===== config.mk =====
export PLATFORM = ihp-sg13g2
export DESIGN_NAME = kbd_arrow_keys_flat
export DESIGN_NICKNAME = d
export VERILOG_FILES = /design/src/rtl/kbd_pkg.sv /design/src/rtl/kbd_arrow_keys_if.sv /design/src/rtl/kbd_seq_timer.sv /design/src/rtl/kbd_arrow_keys.sv /design/src/flat_wrapper.sv
export SDC_FILE = /design/constraint.sdc
export NUM_CORES = 1
export LEC_CHECK = 0
export ABC_AREA = 0
export BUFFER_PORTS_ARGS = -buffer_cell sg13g2_buf_2
export CAP_MARGIN = 5
export CORE_MARGIN = 20
export CORE_UTILIZATION = 55
export CTS_CLUSTER_SIZE = 5
export DETAILED_ROUTE_END_ITERATION = 8
export PLACE_DENSITY = 0.77
export REMOVE_ABC_BUFFERS = 1
export SYNTH_ARGS = -nofsm -noshare
export SYNTH_HDL_FRONTEND = slang
export SYNTH_SLANG_ARGS = --single-unit

===== constraint.sdc =====
create_clock -name clk -period 1.7 [get_ports clk]
set_input_delay 0.34 -clock clk [delete_from_list [all_inputs] [get_ports clk]]
set_output_delay 0.34 -clock clk [all_outputs]
set_load 0.03 [all_outputs]

===== src/rtl/kbd_pkg.sv =====
// Shared scan-code constants, state and key-index types for the PS/2 arrow-key decoder.
package kbd_pkg;

    localparam logic [7:0] SC_EXT   = 8'hE0;
    localparam logic [7:0] SC_BRK   = 8'hF0;
    localparam logic [7:0] SC_PAUSE = 8'hE1;
    localparam logic [7:0] SC_BAT   = 8'hAA;
    localparam logic [7:0] SC_ERR0  = 8'h00;
    localparam logic [7:0] SC_ERRF  = 8'hFF;
    localparam logic [7:0] SC_UP    = 8'h75;
    localparam logic [7:0] SC_DOWN  = 8'h72;
    localparam logic [7:0] SC_LEFT  = 8'h6B;
    localparam logic [7:0] SC_RIGHT = 8'h74;

    typedef enum logic [2:0] {
        IDLE    = 3'd0,
        EXT     = 3'd1,
        BRK     = 3'd2,
        EXT_BRK = 3'd3,
        PAUSE   = 3'd4
    } kbd_state_t;

    typedef enum logic [1:0] {
        UP    = 2'd0,
        DOWN  = 2'd1,
        LEFT  = 2'd2,
        RIGHT = 2'd3
    } kbd_key_t;

    // One-hot key mask for an arrow code, zero for anything else.
    function automatic logic [3:0] key_mask(input logic [7:0] code);
        case (code)
            SC_UP:    key_mask = 4'b0001;
            SC_DOWN:  key_mask = 4'b0010;
            SC_LEFT:  key_mask = 4'b0100;
            SC_RIGHT: key_mask = 4'b1000;
            default:  key_mask = 4'b0000;
        endcase
    endfunction

endpackage


===== src/rtl/kbd_arrow_keys_if.sv =====
// Byte-in / key-level-out bundle between the PS/2 byte receiver, the decoder and the movement block.
interface kbd_arrow_keys_if;
    logic       din_new;
    logic [7:0] din;
    logic       up_key_pressed;
    logic       down_key_pressed;
    logic       left_key_pressed;
    logic       right_key_pressed;
    logic       key_event;
    logic       seq_error;

    modport master (
        output din_new, din,
        input  up_key_pressed, down_key_pressed, left_key_pressed, right_key_pressed,
        input  key_event, seq_error
    );

    modport slave (
        input  din_new, din,
        output up_key_pressed, down_key_pressed, left_key_pressed, right_key_pressed,
        output key_event, seq_error
    );
endinterface


===== src/rtl/kbd_seq_timer.sv =====
// Saturating inter-byte timer; expired is high while run is set and the count sits at its last value.
module kbd_seq_timer #(
    parameter int TIMEOUT_CYCLES = 1_500_000
) (
    input  logic clk,
    input  logic reset,
    input  logic clear,
    input  logic run,
    output logic expired
);
    localparam int W = $clog2(TIMEOUT_CYCLES);
    localparam logic [W-1:0] LAST = W'(TIMEOUT_CYCLES - 1);
    localparam logic [W-1:0] ONE  = W'(1);

    logic [W-1:0] count_r;

    // Count while a sequence is open, hold at zero otherwise.
    always_ff @(posedge clk or posedge reset) begin
        if (reset) begin
            count_r <= '0;
        end else if (clear || !run) begin
            count_r <= '0;
        end else if (count_r != LAST) begin
            count_r <= count_r + ONE;
        end else begin
            count_r <= count_r;
        end
    end

    assign expired = run && (count_r == LAST);
endmodule


===== src/rtl/kbd_arrow_keys.sv =====
// PS/2 set-2 scan-code stream to held arrow-key levels with make/break, E0, Pause skip and timeout recovery.
// Optional build macro KBD_KEYPAD_ALIAS_EN aliases the non-extended keypad 8/2/4/6 codes to the arrows.
module kbd_arrow_keys
    import kbd_pkg::*;
#(
    parameter int TIMEOUT_CYCLES = 1_500_000,
    parameter int PAUSE_LEN      = 8
) (
    input  logic           clk,
    input  logic           reset,
    kbd_arrow_keys_if.slave bus
);
    localparam int PW = $clog2(PAUSE_LEN + 1);
    localparam logic [PW-1:0] PAUSE_LAST = PW'(PAUSE_LEN - 1);
    localparam logic [PW-1:0] PAUSE_ONE  = PW'(1);

    kbd_state_t    state_r, state_s, cur_s;
    logic [PW-1:0] pause_r, pause_s;
    logic [3:0]    arrow_r, arrow_s;
    logic [3:0]    keypad_r, keypad_s;
    logic [3:0]    keys_r, keys_s, mask_s;
    logic          key_event_r, seq_error_r, err_s, expired_s;

    kbd_seq_timer #(.TIMEOUT_CYCLES(TIMEOUT_CYCLES)) u_timer (
        .clk     (clk),
        .reset   (reset),
        .clear   (bus.din_new),
        .run     (state_r != IDLE),
        .expired (expired_s)
    );

    // Next-state decode; a timeout in the same cycle drops to IDLE before the byte is interpreted.
    always_comb begin
        cur_s    = expired_s ? IDLE : state_r;
        pause_s  = (cur_s == PAUSE) ? pause_r : '0;
        arrow_s  = arrow_r;
        keypad_s = keypad_r;
        err_s    = expired_s;
        mask_s   = key_mask(bus.din);
        if (bus.din_new) begin
            state_s = IDLE;
            if (bus.din == SC_ERR0 || bus.din == SC_ERRF) begin
                arrow_s  = 4'b0000;
                keypad_s = 4'b0000;
                err_s    = 1'b1;
            end else begin
                case (cur_s)
                    IDLE: begin
                        case (bus.din)
                            SC_EXT:   state_s = EXT;
                            SC_BRK:   state_s = BRK;
                            SC_PAUSE: begin
                                state_s = PAUSE;
                                pause_s = PAUSE_ONE;
                            end
                            SC_BAT: begin
                                arrow_s  = 4'b0000;
                                keypad_s = 4'b0000;
                            end
`ifdef KBD_KEYPAD_ALIAS_EN
                            default:  keypad_s = keypad_r | mask_s;
`else
                            default:  state_s = IDLE;
`endif
                        endcase
                    end
                    EXT: begin
                        if (bus.din == SC_BRK) begin
                            state_s = EXT_BRK;
                        end else begin
                            arrow_s = arrow_r | mask_s;
                        end
                    end
                    EXT_BRK: arrow_s = arrow_r & ~mask_s;
`ifdef KBD_KEYPAD_ALIAS_EN
                    BRK:     keypad_s = keypad_r & ~mask_s;
`else
                    BRK:     state_s = IDLE;
`endif
                    PAUSE: begin
                        if (pause_r == PAUSE_LAST) begin
                            pause_s = '0;
                        end else begin
                            state_s = PAUSE;
                            pause_s = pause_r + PAUSE_ONE;
                        end
                    end
                    default: state_s = IDLE;
                endcase
            end
        end else begin
            state_s = cur_s;
        end
`ifdef KBD_KEYPAD_ALIAS_EN
        keys_s = arrow_s | keypad_s;
`else
        keypad_s = 4'b0000;
        keys_s   = arrow_s;
`endif
    end

    // State, held-key sources and registered outputs.
    always_ff @(posedge clk or posedge reset) begin
        if (reset) begin
            state_r     <= IDLE;
            pause_r     <= '0;
            arrow_r     <= 4'b0000;
            keypad_r    <= 4'b0000;
            keys_r      <= 4'b0000;
            key_event_r <= 1'b0;
            seq_error_r <= 1'b0;
        end else begin
            state_r     <= state_s;
            pause_r     <= pause_s;
            arrow_r     <= arrow_s;
            keypad_r    <= keypad_s;
            keys_r      <= keys_s;
            key_event_r <= |(keys_s ^ keys_r);
            seq_error_r <= err_s;
        end
    end

    assign bus.up_key_pressed    = keys_r[UP];
    assign bus.down_key_pressed  = keys_r[DOWN];
    assign bus.left_key_pressed  = keys_r[LEFT];
    assign bus.right_key_pressed = keys_r[RIGHT];
    assign bus.key_event         = key_event_r;
    assign bus.seq_error         = seq_error_r;
endmodule


===== src/flat_wrapper.sv =====
// flat-port wrapper written by rule: the top's interface ports become plain ports
module kbd_arrow_keys_flat import kbd_pkg::*;
#(
    parameter int TIMEOUT_CYCLES = 1_500_000,
    parameter int PAUSE_LEN      = 8
)
  (clk, reset, bus_din_new, bus_din, bus_up_key_pressed, bus_down_key_pressed, bus_left_key_pressed, bus_right_key_pressed, bus_key_event, bus_seq_error);
  kbd_arrow_keys_if bus_i ();
  input  logic clk;
  input  logic reset;
  input wire logic [$bits(bus_i.din_new)-1:0] bus_din_new;
  input wire logic [$bits(bus_i.din)-1:0] bus_din;
  output wire logic [$bits(bus_i.up_key_pressed)-1:0] bus_up_key_pressed;
  output wire logic [$bits(bus_i.down_key_pressed)-1:0] bus_down_key_pressed;
  output wire logic [$bits(bus_i.left_key_pressed)-1:0] bus_left_key_pressed;
  output wire logic [$bits(bus_i.right_key_pressed)-1:0] bus_right_key_pressed;
  output wire logic [$bits(bus_i.key_event)-1:0] bus_key_event;
  output wire logic [$bits(bus_i.seq_error)-1:0] bus_seq_error;
  assign bus_i.din_new = bus_din_new;
  assign bus_i.din = bus_din;
  assign bus_up_key_pressed = bus_i.up_key_pressed;
  assign bus_down_key_pressed = bus_i.down_key_pressed;
  assign bus_left_key_pressed = bus_i.left_key_pressed;
  assign bus_right_key_pressed = bus_i.right_key_pressed;
  assign bus_key_event = bus_i.key_event;
  assign bus_seq_error = bus_i.seq_error;
  kbd_arrow_keys #(.TIMEOUT_CYCLES(TIMEOUT_CYCLES), .PAUSE_LEN(PAUSE_LEN)) u_core (.clk(clk), .reset(reset), .bus(bus_i));
endmodule

## Word level (Yosys, flattened, before mapping)

Cells that the tools add are included.

- Reductions and logical operators: 9
- Bitwise gates (word level): 4
- Eq/ne operators: 15
- Add/subtract/negate cells: 2
- Muxes and demuxes: 23

Operator list:

| kind | count |
|---|---|
| 21-bit 2-to-1 mux | 2 |
| 8-bit equality test, second input constant | 5 |
| 4-bit 2-to-1 mux | 9 |
| 8-bit by 7-bit equality test with 1-bit output, second input constant | 4 |
| 21-bit by 1-bit adder with 21-bit output, second input constant | 1 |
| 21-bit equality test, second input constant | 1 |
| 21-bit inequality test, second input constant | 1 |
| 3-bit case mux with 3 select lines | 2 |
| 4-bit case mux with 4 select lines | 1 |
| 3-bit 2-to-1 mux | 4 |
| 4-bit case mux with 3 select lines | 1 |
| 8-bit logical NOT | 1 |
| 4-bit case mux with 2 select lines | 1 |
| 4-bit by 1-bit adder with 4-bit output, second input constant | 1 |
| 4-bit AND | 1 |
| 4-bit by 3-bit equality test with 1-bit output, second input constant | 1 |
| 4-bit NOT | 1 |
| 4-bit bitwise OR | 1 |
| 4-bit OR reduction | 1 |
| 4-bit bitwise XOR | 1 |
| 3-bit by 1-bit equality test with 1-bit output, second input constant | 1 |
| 3-bit by 2-bit equality test with 1-bit output, second input constant | 1 |
| 3-bit equality test, second input constant | 1 |
| 3-bit logical NOT | 1 |
| other kinds (7) | 9 |

- Input bits: 11
- Output and inout port bits: 6
- Word-level logic and storage cells: 59
- Bits in registers: 34

## Depth between registers and ports, before layout

Gate-level depths: netlist of the first run.

- Word-level depth: 9
- Mapped depth: 8
- Gate-level depth less buffers: 7

## Cells and area by module

From an unflattened synthesis of the first run, not the netlist that was laid out.

- Cell total of the unflattened synthesis: 236
- Area total of the unflattened synthesis: 3663.2 um^2

Modules (own cells, without submodules):

| module | seq. area each (um^2) | area an instance (um^2) | instances | cells each |
|---|---|---|---|---|
| kbd_seq_timer | 1028.8 | 2063.0 | 1 | 123 |
| kbd_arrow_keys | 636.9 | 1600.2 | 1 | 113 |

## Least setup slack after synthesis of the first run

No wires, ideal clock.

- Kind: register to register
- Start point: register u_core.u_timer.count_r[0]
- End point: register u_core.u_timer.count_r[20]
- Setup time: 0.122 ns
- Period minus slack after synthesis: 1.349 ns
- Required time: 1.578 ns
- Slack: 0.351 ns
- Arrival time: 1.227 ns
- Path buffers: 0
- Cell stages (with the launch flop): 8
- Cells stage by stage: dfrbpq_1 -> and4_1 -> and4_1 -> and4_1 -> and3_2 -> nand4_1 -> xor2_1 -> nor2_1

- Word-level cells in the longest chain between the ends: 3
- Elaborated cells between the ends (all ways): 5
- Classes of those cells: add/sub (1); eq/ne (1); mux (2); reduce/logical (1)

Ends and longest elaborated chain:

| what | line | RTL |
|---|---|---|
| start, declared | kbd_seq_timer.sv:15 | `logic [W-1:0] count_r;` |
| start signal, assigned | kbd_seq_timer.sv:24 | `count_r <= count_r + ONE;` |
| start signal, assigned | kbd_seq_timer.sv:26 | `count_r <= count_r;` |
| 21-bit by 1-bit adder with 21-bit output | kbd_seq_timer.sv:24 |  |
| 21-bit 2-to-1 mux | kbd_seq_timer.sv:23 | `end else if (count_r != LAST) begin` |
| 21-bit 2-to-1 mux | kbd_seq_timer.sv:21 | `end else if (clear \|\| !run) begin` |

Parallel ways exist; a longest one is shown, timed or not. The select of a mux whose other input is x is not followed.
A chain may end at the register's enable or synchronous reset.

## Worst setup path after layout of the first run

- Start point: register u_core.u_timer.count_r[0]
- End point: register u_core.u_timer.count_r[13]

The elaborated chain is that of the path after synthesis.

==> reports/results.tsv, run 1 <==
metric	value	unit
outcome	finished clean	
diodes	0	
rrSetupSlack	0.22	ns
die_w	119	um
synth_area_leaders	dfrbpq_1 (49%), nor2_1 (7.0%), xnor2_1 (5.9%), nand2_1 (4.0%), xor2_1 (3.0%)	
yosysSeqAreaShare	48.6	%
cp_max_fo	5	
grt_remaining_overflow	0	
drt_iter0_markers	82	
ctsResizeCount	0	
yosysWarnings	1	
layout-drive-gt1-share	10.1	%
path_clk_slew	0.04	ns
crit_chain	and4_1 -> and4_1 -> and2_1 -> nand4_1 -> nor3_1 -> xnor2_1 -> nor2_1	
io_pins	17	
synthTopCellsByCount	dfrbpq_1 (34), nor2_1 (33), nand2_1 (19), xnor2_1 (14), inv_1 (13)	
placed_cells	243	
crit_arrival	1.58	ns
grt_pass1_wl	9.08	mm
post-place-ws	0.245	ns
clk_latency	0.22	ns
required	1.80	ns
grt_max_degree	9	
syn_inst	219	
first_pass_iters	4	
routed-via-count	1561	
die_h	119	um
irDropWorstVdd	4.94	mV
rr_endpoint	u_core.u_timer.count_r[13]	
max_slew_margin	87.1	%
htree_num_levels	3	
yosysMostFrequentCell	dfrbpq_1	
grt_use_total	5.70	%
cts_made_buffers	9	
power.density	417	mW/mm^2
coreArea	0.00595	mm^2
drc	0	
cp_num_buf_inv	0	
wl_metal4	58	um
wire_per_inst	20.0	um
yosysUniqueCellTypes	25	
start_util	57.6	%
clock_skew	0.00413	ns
synth_area	0.00343	mm^2
finalSetupTns	0	ns
cp-start-kind	flip-flop	
antenna_found_initial	0	
place_congestion	0.511	
critical-path-top-delay-family	simple AND/OR/NAND/NOR gates	
fmax	676	MHz
dp_hpwl	3.93	mm
cap_violations	0	
vias_per_cell	6.05	
rr_worst_depth	7	
num_rows	20	
drt-total-wl	5.17	mm
wl_metal3	2.18	mm
static-leakage-power	0.150	uW
grt_pass1_vias	1665	
syn_area_per_cell	15.6	um^2
nWellTaps	0	
clock-sinks	34	
crit_slowest_cell	dfrbpq_1	
min_from	u_core.pause_r[3]	
final.setup.worst_slack	0.222	ns
post-route-min-period	1.48	ns
final_nets	265	
rsz0062_at_grt	false	
yosysTopAreaCell	dfrbpq_1	
timing.rr.start	u_core.u_timer.count_r[0]	
yosysTopAreaCellShare	48.6	%
min_path_type	flip-flop to flip-flop	
hold_buffers	0	
area_delta_synth_final	10.7	%
synth_ff_type	dfrbpq_1	
fin_hold_ws	0.283	ns
final_cells	258	
hold-path-endpoint	u_core.pause_r[3]	
critical_path.most_common_cell	and4_1	
ant_nets	0	
clock_path_buffers	2	
drv_slew	0	
critPathMaxStageDelay	0.23	ns
setup_viol	0	
worstMarginPinSlew	0.323	ns
end_kind	flip-flop	
wirelength_metal2	2.93	mm
dieArea	0.0141	mm^2
finalHoldViolCount	0	
cts_tree	done	
ys_ff_latch	34	
hold_depth	2	
postCtsSetupRepairBufs	0	
drv_fanout	0	
period_share	87.0	%
root_buffer	buf_4	
criticalPathCategory	flip-flop to flip-flop	
port_buffers	16	
[stage by stage]
step / instance area (um^2) / utilization (%) / power [uW]
2_1_floorplan: 3400 / - / 1160
3_3_place_gp: 3630 / 61.0 / 1200
3_5_place_dp: 3630 / 61.0 / 1200
4_1_cts: 3790 / 63.7 / 1590
5_1_grt: 3790 / 63.7 / 1640
6_report: 3790 / 63.7 / 1580
[tightest hold or removal path: cells and delay by family, from the launching register on]
family           cells  cell delay, ns
flip-flops           1            0.18
AO/OA/AOI/OAI        1            0.04
AND/OR/NAND/NOR      1            0.03
[worst max path at each step]
| stage | start | slack, ns | endpoint | depth (start not counted) |
|---|---|---|---|---|
| after floorplan | u_core.u_timer.count_r[0] | 0.34 | u_core.u_timer.count_r[20] | 7 |
| after global placement | bus_din[7] | 0.23 | u_core.arrow_r[0] | 8 |
| after detailed placement | u_core.u_timer.count_r[0] | 0.25 | u_core.u_timer.count_r[20] | 7 |
| after CTS | u_core.u_timer.count_r[0] | 0.22 | u_core.u_timer.count_r[20] | 7 |
| after global routing | u_core.u_timer.count_r[0] | 0.09 | u_core.u_timer.count_r[13] | 7 |
| final | u_core.u_timer.count_r[0] | 0.22 | u_core.u_timer.count_r[13] | 7 |
[kinds of logic after synthesis]
kind of cell	synth area share (%)
xor gates and xnor gates	8.90
AOI/OAI and AO/OA	8.95
DFF	48.6
buffers and inverters	2.91
and+or+nand+nor	30.6
[sequential cells by signal, indices dropped and copies added, names as in the netlist]
register,flops
u_core.arrow_r,4
u_core.state_r,3
u_core.bus.key_event,1
u_core.u_timer.count_r,21
u_core.bus.seq_error,1
u_core.pause_r,4
[placed cells by master, fill, tap and decap left out]
cell | netlist | routed
nor2_1 | 33 | 33
dfrbpq_1 | 34 | 34
a21oi_1 | 11 | 11
and3_2 | 1 | 1
xnor2_1 | 14 | 14
and2_1 | 7 | 7
xor2_1 | 7 | 7
or3_1 | 1 | 1
nor4_1 | 6 | 6
nand3_1 | 9 | 9
a22oi_1 | 4 | 4
or4_1 | 2 | 2
nor2b_1 | 5 | 5
and4_1 | 6 | 6
nor3_1 | 8 | 8
buf_1 | 4 | 12
nand2_1 | 19 | 19
or2_1 | 1 | 1
nand4_1 | 7 | 7
inv_1 | 13 | 19
buf_4 | 0 | 9
nand2b_1 | 10 | 10
a21o_1 | 6 | 6
o21ai_1 | 8 | 8
a221oi_1 | 1 | 1
buf_2 | 0 | 16
and3_1 | 2 | 2
[final cells by class]
class                      count  area, um^2
clock buffer                   9         131
timing repair buffer          28         232
sequential                    34        1670
inverter                      13        70.8
clock inverter                 6        32.7
multi-input combinational    168        1660
fill                         304        2160
[routing by layer]
metal   global-route usage (%)  share of wire, %  vias up
Metal1                       -                 -      855
Metal2                    15.2                57      693
Metal3                    8.47                42       13
Metal4                       0               1.1        0
Metal5                       0                 0        -
[where the power goes]
| part | internal [uW] | switching [uW] |
|---|---|---|
| registers | 1090 | 7.30 |
| logic | 27.9 | 52.4 |
| clock network | 204 | 195 |
Power figures use the tool's default switching activity.
==> inputs of run 2 (changes only) <==
--- a/config.mk
+++ b/config.mk
@@ -6,13 +6,17 @@
 export NUM_CORES = 1
 export LEC_CHECK = 0
 export ABC_AREA = 0
+export ABC_CLOCK_PERIOD_IN_PS = 1700
 export BUFFER_PORTS_ARGS = -buffer_cell sg13g2_buf_2
 export CAP_MARGIN = 5
+export CELL_PAD_IN_SITES_DETAIL_PLACEMENT = 0
+export CELL_PAD_IN_SITES_GLOBAL_PLACEMENT = 1
+export CORE_ASPECT_RATIO = 1.75
 export CORE_MARGIN = 20
-export CORE_UTILIZATION = 55
+export CORE_UTILIZATION = 47
 export CTS_CLUSTER_SIZE = 5
 export DETAILED_ROUTE_END_ITERATION = 8
-export PLACE_DENSITY = 0.77
+export PLACE_DENSITY = 0.82
 export REMOVE_ABC_BUFFERS = 1
 export SYNTH_ARGS = -nofsm -noshare
 export SYNTH_HDL_FRONTEND = slang
==> run 2 against run 1 <==
Effect of this change:
- count of clock-buffer cells in the layout stayed put
- clock power hardly changed
- non-clock buffer count is 1 lower
- clock skew is 0.00054 ns lower
- critical endpoint is now u_core.u_timer.count_r[20]
- largest power group unchanged
==> reports/results.tsv, run 2 (same netlist as run 1, synthesis figures left out) <==
metric	value	unit	change
port_buffers	16		unchanged
required	1.80	ns	about the same
post-route-min-period	1.49	ns	was 1.48 ns
root_buffer	buf_4		unchanged
routed-via-count	1591		was 1561
grt_pass1_wl	9.38	mm	was 9.08 mm
finalSetupTns	0	ns	unchanged
rsz0062_at_grt	false		unchanged
htree_num_levels	3		unchanged
p_seq_share	69.5	%	was 69.7%
clock-sinks	34		unchanged
setup_viol	0		unchanged
hold_buffers	0		unchanged
hold-path-endpoint	u_core.pause_r[3]		unchanged
ant_nets	0		unchanged
top_register	u_core.u_timer.count_r		unchanged
timing.rr.start	u_core.u_timer.count_r[0]		unchanged
area_delta_synth_final	10.5	%	was 10.7%
grt_pass1_vias	1575		was 1665
first_pass_iters	4		unchanged
clk_latency	0.22	ns	about the same
wl_metal4	55	um	was 58 um
place_congestion	0.510		was 0.511
combPwrFrac	5.2	%	was 5.1%
drt_iter0_markers	56		was 82
drt-total-wl	5.75	mm	was 5.17 mm
wl_metal3	2.07	mm	was 2.18 mm
final_cells	257		was 258
final.setup.worst_slack	0.210	ns	was 0.222 ns
ctsResizeCount	0		unchanged
largest_register_ffs	21		unchanged
clock_path_buffers	2		unchanged
antenna_found_initial	0		unchanged
grt_max_degree	9		unchanged
hold_depth	2		unchanged
final_nets	264		was 265
layout-drive-gt1-share	10.5	%	was 10.1%
wire_per_inst	22.4	um	was 20.0 um
rrSetupSlack	0.21	ns	was 0.22 ns
cp_max_fo	5		unchanged
switchingPower	258	uW	was 254 uW
reg_top3	u_core.u_timer.count_r x21, u_core.arrow_r x4, u_core.pause_r x4		unchanged
outcome	finished clean		unchanged
path_clk_slew	0.04	ns	about the same
die_w	105	um	was 119 um
power.density	419	mW/mm^2	was 417 mW/mm^2
dp_hpwl	4.42	mm	was 3.93 mm
io_pins	17		unchanged
irDropWorstVdd	7.16	mV	was 4.94 mV
diodes	0		unchanged
criticalPathCategory	flip-flop to flip-flop		unchanged
drc	0		unchanged
finalHoldViolCount	0		unchanged
rr_worst_depth	7		unchanged
period_share	87.7	%	was 87.0%
drv_slew	0		unchanged
clock_skew	0.00359	ns	was 0.00413 ns
worstMarginPinSlew	0.369	ns	was 0.323 ns
postCtsSetupRepairBufs	0		unchanged
grt_use_total	5.44	%	was 5.70%
p_int	1330	uW	about the same
static-leakage-power	0.211	uW	was 0.150 uW
final_common_cell	dfrbpq_1		unchanged
die_h	153	um	was 119 um
fmax	671	MHz	was 676 MHz
coreArea	0.00705	mm^2	was 0.00595 mm^2
mostFrequentLayoutCells	dfrbpq_1 (34), nor2_1 (33), inv_1 (19), nand2_1 (19), buf_2 (17)		was dfrbpq_1 (34), nor2_1 (33), inv_1 (19), nand2_1 (19), buf_2 (16)
end_kind	flip-flop		unchanged
cap_violations	0		unchanged
crit_arrival	1.59	ns	was 1.58 ns
start_util	48.6	%	was 57.6%
cts_made_buffers	9		unchanged
post-place-ws	0.223	ns	was 0.245 ns
cts_tree	done		unchanged
min_from	u_core.pause_r[3]		unchanged
max_slew_margin	85.3	%	was 87.1%
drv_fanout	0		unchanged
p_total	1580	uW	about the same
min_path_type	flip-flop to flip-flop		unchanged
nWellTaps	0		unchanged
cp-start-kind	flip-flop		unchanged
grt_remaining_overflow	0		unchanged
wirelength_metal2	3.62	mm	was 2.93 mm
clockPowerShare	25.2	%	about the same
vias_per_cell	6.19		was 6.05
placed_cells	242		was 243
rr_endpoint	u_core.u_timer.count_r[20]		was u_core.u_timer.count_r[13]
num_rows	29		was 20
p_sw_share	16.2	%	was 16.1%
dieArea	0.0160	mm^2	was 0.0141 mm^2
==> run 2: cell count changes in the layout (fill, tap and decap cells not counted), sizes merged <==
cell  previous run  this run
buf             37        36
==> run 2: worst max-delay path by stage <==
stage,from,to,slack (ns),cells after the start
floorplan,u_core.u_timer.count_r[0],u_core.u_timer.count_r[20],0.34,7
global placement,bus_din[5],u_core.bus.key_event,0.22,8
detailed placement,bus_din[5],u_core.bus.key_event,0.22,8
CTS,u_core.u_timer.count_r[0],u_core.u_timer.count_r[20],0.21,7
global route,u_core.u_timer.count_r[0],u_core.u_timer.count_r[13],0.07,7
finish,u_core.u_timer.count_r[0],u_core.u_timer.count_r[20],0.21,7
==> run 2: area by class of cell <==
class,count,area (um^2)
multi-input cells,168,1660
clock buffers,9,131
inverters,13,70.8
repair buffers,27,227
flip-flops and latches,34,1670
fillers,435,3260
clock inverters,6,32.7
==> run 2: power by group through the flow <==
stage	Clock [uW]	Sequential, uW	Combinational [uW]
final	400	1100	82.8
after detailed placement	0	1120	82.6
after CTS	413	1100	83.2
after floorplan	0	1110	46.3
after global placement	0	1120	83.2
after global routing	448	1100	92.2
==> run 2: metal layers <==
layer   vias up  part of all wire, %  global-route usage (%)
Metal5        -                    0                       0
Metal3       20                   36                    6.63
Metal1      852                    -                       -
Metal4        0                 0.96                       0
Metal2      719                   63                    16.4
==> run 2: per-stage QoR <==
stage	hold WS (ns)	area (um^2)	utilization [%]
detailed placement	0.269	3620	51.4
global route	0.307	3790	53.7
global placement	0.269	3620	51.4
finish	0.282	3790	53.7
CTS	0.281	3790	53.7
floorplan	0.257	3400	-
==> run 2: worst max-delay path, cell delays in order (launching register included) <==
cell	delay, ns
dfrbpq_1	0.23
and4_1	0.21
and4_1	0.21
and4_1	0.22
and3_2	0.19
nand4_1	0.14
xor2_1	0.12
nor2_1	0.05
==> inputs of run 3 (changes only) <==
--- a/config.mk
+++ b/config.mk
@@ -6,18 +6,19 @@
 export NUM_CORES = 1
 export LEC_CHECK = 0
 export ABC_AREA = 0
-export ABC_CLOCK_PERIOD_IN_PS = 1700
+export ABC_CLOCK_PERIOD_IN_PS = 1800
 export BUFFER_PORTS_ARGS = -buffer_cell sg13g2_buf_2
 export CAP_MARGIN = 5
 export CELL_PAD_IN_SITES_DETAIL_PLACEMENT = 0
 export CELL_PAD_IN_SITES_GLOBAL_PLACEMENT = 1
 export CORE_ASPECT_RATIO = 1.75
 export CORE_MARGIN = 20
-export CORE_UTILIZATION = 47
+export CORE_UTILIZATION = 45
 export CTS_CLUSTER_SIZE = 5
 export DETAILED_ROUTE_END_ITERATION = 8
-export PLACE_DENSITY = 0.82
+export PLACE_DENSITY = 0.79
 export REMOVE_ABC_BUFFERS = 1
+export SETUP_SLACK_MARGIN = 0.15
 export SYNTH_ARGS = -nofsm -noshare
 export SYNTH_HDL_FRONTEND = slang
 export SYNTH_SLANG_ARGS = --single-unit
==> constraint.sdc (replaced) <==
create_clock -name clk -period 1.8 [get_ports clk]
set_input_delay 0.36 -clock clk [delete_from_list [all_inputs] [get_ports clk]]
set_output_delay 0.36 -clock clk [all_outputs]
set_load 0.03 [all_outputs]
==> run 3 against run 2 <==
Effect of this change:
- worst setup slack improved by 0.044 ns
- critical path depth unchanged
- via count decreased by 0.25%
- maximum frequency decreased by 3.6%
- sequential share of layout area unchanged
- worst hold slack got worse by 0.00076 ns
- register-to-register slack improved by 0.04 ns
- power decreased by 5.5%
- utilization decreased by 1.2 points
- critical path type unchanged
- critical endpoint unchanged
- highest routed layer unchanged
==> reports/results.tsv, run 3 (same netlist as run 1, synthesis figures left out) <==
metric	value	unit	change
critPathMaxStageDelay	0.24	ns	was 0.23 ns
post-route-min-period	1.55	ns	was 1.49 ns
dieArea	0.0165	mm^2	was 0.0160 mm^2
root_buffer	buf_4		unchanged
start_util	47.5	%	was 48.6%
clk_latency	0.22	ns	about the same
coreArea	0.00721	mm^2	was 0.00705 mm^2
drv_fanout	0		unchanged
max_slew_margin	85.9	%	was 85.3%
diodes	0		unchanged
outcome	finished clean		unchanged
port_buffers	16		unchanged
criticalPathCategory	flip-flop to flip-flop		unchanged
top_register	u_core.u_timer.count_r		unchanged
cp-start-kind	flip-flop		unchanged
nWellTaps	0		unchanged
io_pins	17		unchanged
first_pass_iters	4		unchanged
ctsResizeCount	0		unchanged
ant_nets	0		unchanged
end_kind	flip-flop		unchanged
min_path_type	flip-flop to flip-flop		unchanged
dp_hpwl	4.29	mm	was 4.42 mm
drv_slew	0		unchanged
rsz0062_at_grt	false		unchanged
grt_remaining_overflow	0		unchanged
static-leakage-power	0.220	uW	was 0.211 uW
clock_skew	0.00173	ns	was 0.00359 ns
hold_buffers	0		unchanged
antenna_found_initial	0		unchanged
fillCellCount	447		was 435
cp_max_fo	5		unchanged
grt_max_degree	9		unchanged
placed_cells	240		was 242
final_common_cell	dfrbpq_1		unchanged
required	1.91	ns	was 1.80 ns
routed-via-count	1587		was 1591
drt_iter0_markers	74		was 56
reg_top3	u_core.u_timer.count_r x21, u_core.arrow_r x4, u_core.pause_r x4		unchanged
finalHoldViolCount	0		unchanged
irDropWorstVdd	3.26	mV	was 7.16 mV
clock-sinks	34		unchanged
htree_num_levels	3		unchanged
period_share	85.9	%	was 87.7%
grt_use_total	5.21	%	was 5.44%
largest_register_ffs	21		unchanged
finalSetupTns	0	ns	unchanged
crit_arrival	1.65	ns	was 1.59 ns
grt_pass1_vias	1577		was 1575
crit_chain	and4_1 -> and4_1 -> and4_1 -> and3_2 -> nand4_1 -> xor2_1 -> nor2_1		unchanged
crit_slowest_cell	dfrbpq_1		unchanged
die_w	106	um	was 105 um
drt-total-wl	5.64	mm	was 5.75 mm
die_h	155	um	was 153 um
regArea	0.00167	mm^2	unchanged
wire_per_inst	22.0	um	was 22.4 um
multi_input_comb_area	0.00166	mm^2	unchanged
vias_per_cell	6.18		was 6.19
cap_violations	0		unchanged
mostFrequentLayoutCells	dfrbpq_1 (34), nor2_1 (33), inv_1 (19), nand2_1 (19), buf_2 (17)		unchanged
critical_path.most_common_cell	and4_1		unchanged
cts_made_buffers	9		unchanged
layout-drive-gt1-share	10.5	%	unchanged
final_cells	257		unchanged
area_delta_synth_final	10.5	%	unchanged
setup_viol	0		unchanged
cts_tree	done		unchanged
worstMarginPinSlew	0.352	ns	was 0.369 ns
fmax	646	MHz	was 671 MHz
final_nets	264		unchanged
num_rows	29		unchanged
path_clk_slew	0.04	ns	about the same
grt_pass1_wl	9.18	mm	was 9.38 mm
postCtsSetupRepairBufs	0		unchanged
clock_path_buffers	2		unchanged
drc	0		unchanged
place_congestion	0.506		was 0.510
power.density	396	mW/mm^2	was 419 mW/mm^2
==> run 3: worst max-delay path, delay by kind of cell, from the launching register on <==
family | cells | cell delay (ns)
xor+xnor | 1 | 0.12
flops | 1 | 0.24
simple gates | 6 | 1.07
==> run 3: final timing paths <==
path	start	endpoint	slack, ns	depth (start not counted)
setup reg to reg	u_core.u_timer.count_r[0]	u_core.u_timer.count_r[20]	0.25	7
max in group asynchronous	reset	u_core.u_timer.count_r[18]	1.05	3
setup / recovery	u_core.u_timer.count_r[0]	u_core.u_timer.count_r[20]	0.25	7
min in group asynchronous	reset	u_core.u_timer.count_r[6]	0.46	2
hold / removal	u_core.pause_r[3]	u_core.pause_r[3]	0.28	2
hold reg to reg	u_core.pause_r[3]	u_core.pause_r[3]	0.28	2
==> run 3: layout make-up <==
cell class	instances	area share, %
multi-input cells	168	43.8
inverters	13	1.87
clock buffers	9	3.45
repair buffers	27	5.99
clock inverters	6	0.862
flip-flops and latches	34	44.0
==> run 3: through the flow <==
step                      setup WS (ns)  power, uW  util, %  hold WS (ns)  instance area (um^2)
after CTS                         0.157       1510     52.3         0.283                  3770
after floorplan                   0.443       1100        -         0.257                  3400
after global routing              0.174       1550     52.5         0.307                  3790
after global placement            0.206       1130     50.0         0.273                  3610
after detailed placement          0.198       1130     50.0         0.271                  3610
final                             0.253       1500     52.5         0.281                  3790
==> run 3: layer usage <==
layer | GRT usage [%] | vias up | wire [um]
Metal1 | - | 855 | -
Metal2 | 14.8 | 717 | 3430
Metal4 | 0 | 0 | 85
Metal5 | 0 | - | 0
Metal3 | 7.01 | 15 | 2120
==> run 3: where the power goes <==
| part | switching [uW] | internal [uW] |
|---|---|---|
| combinational | 49.7 | 25.6 |
| sequential | 7.28 | 1030 |
| clock | 189 | 193 |
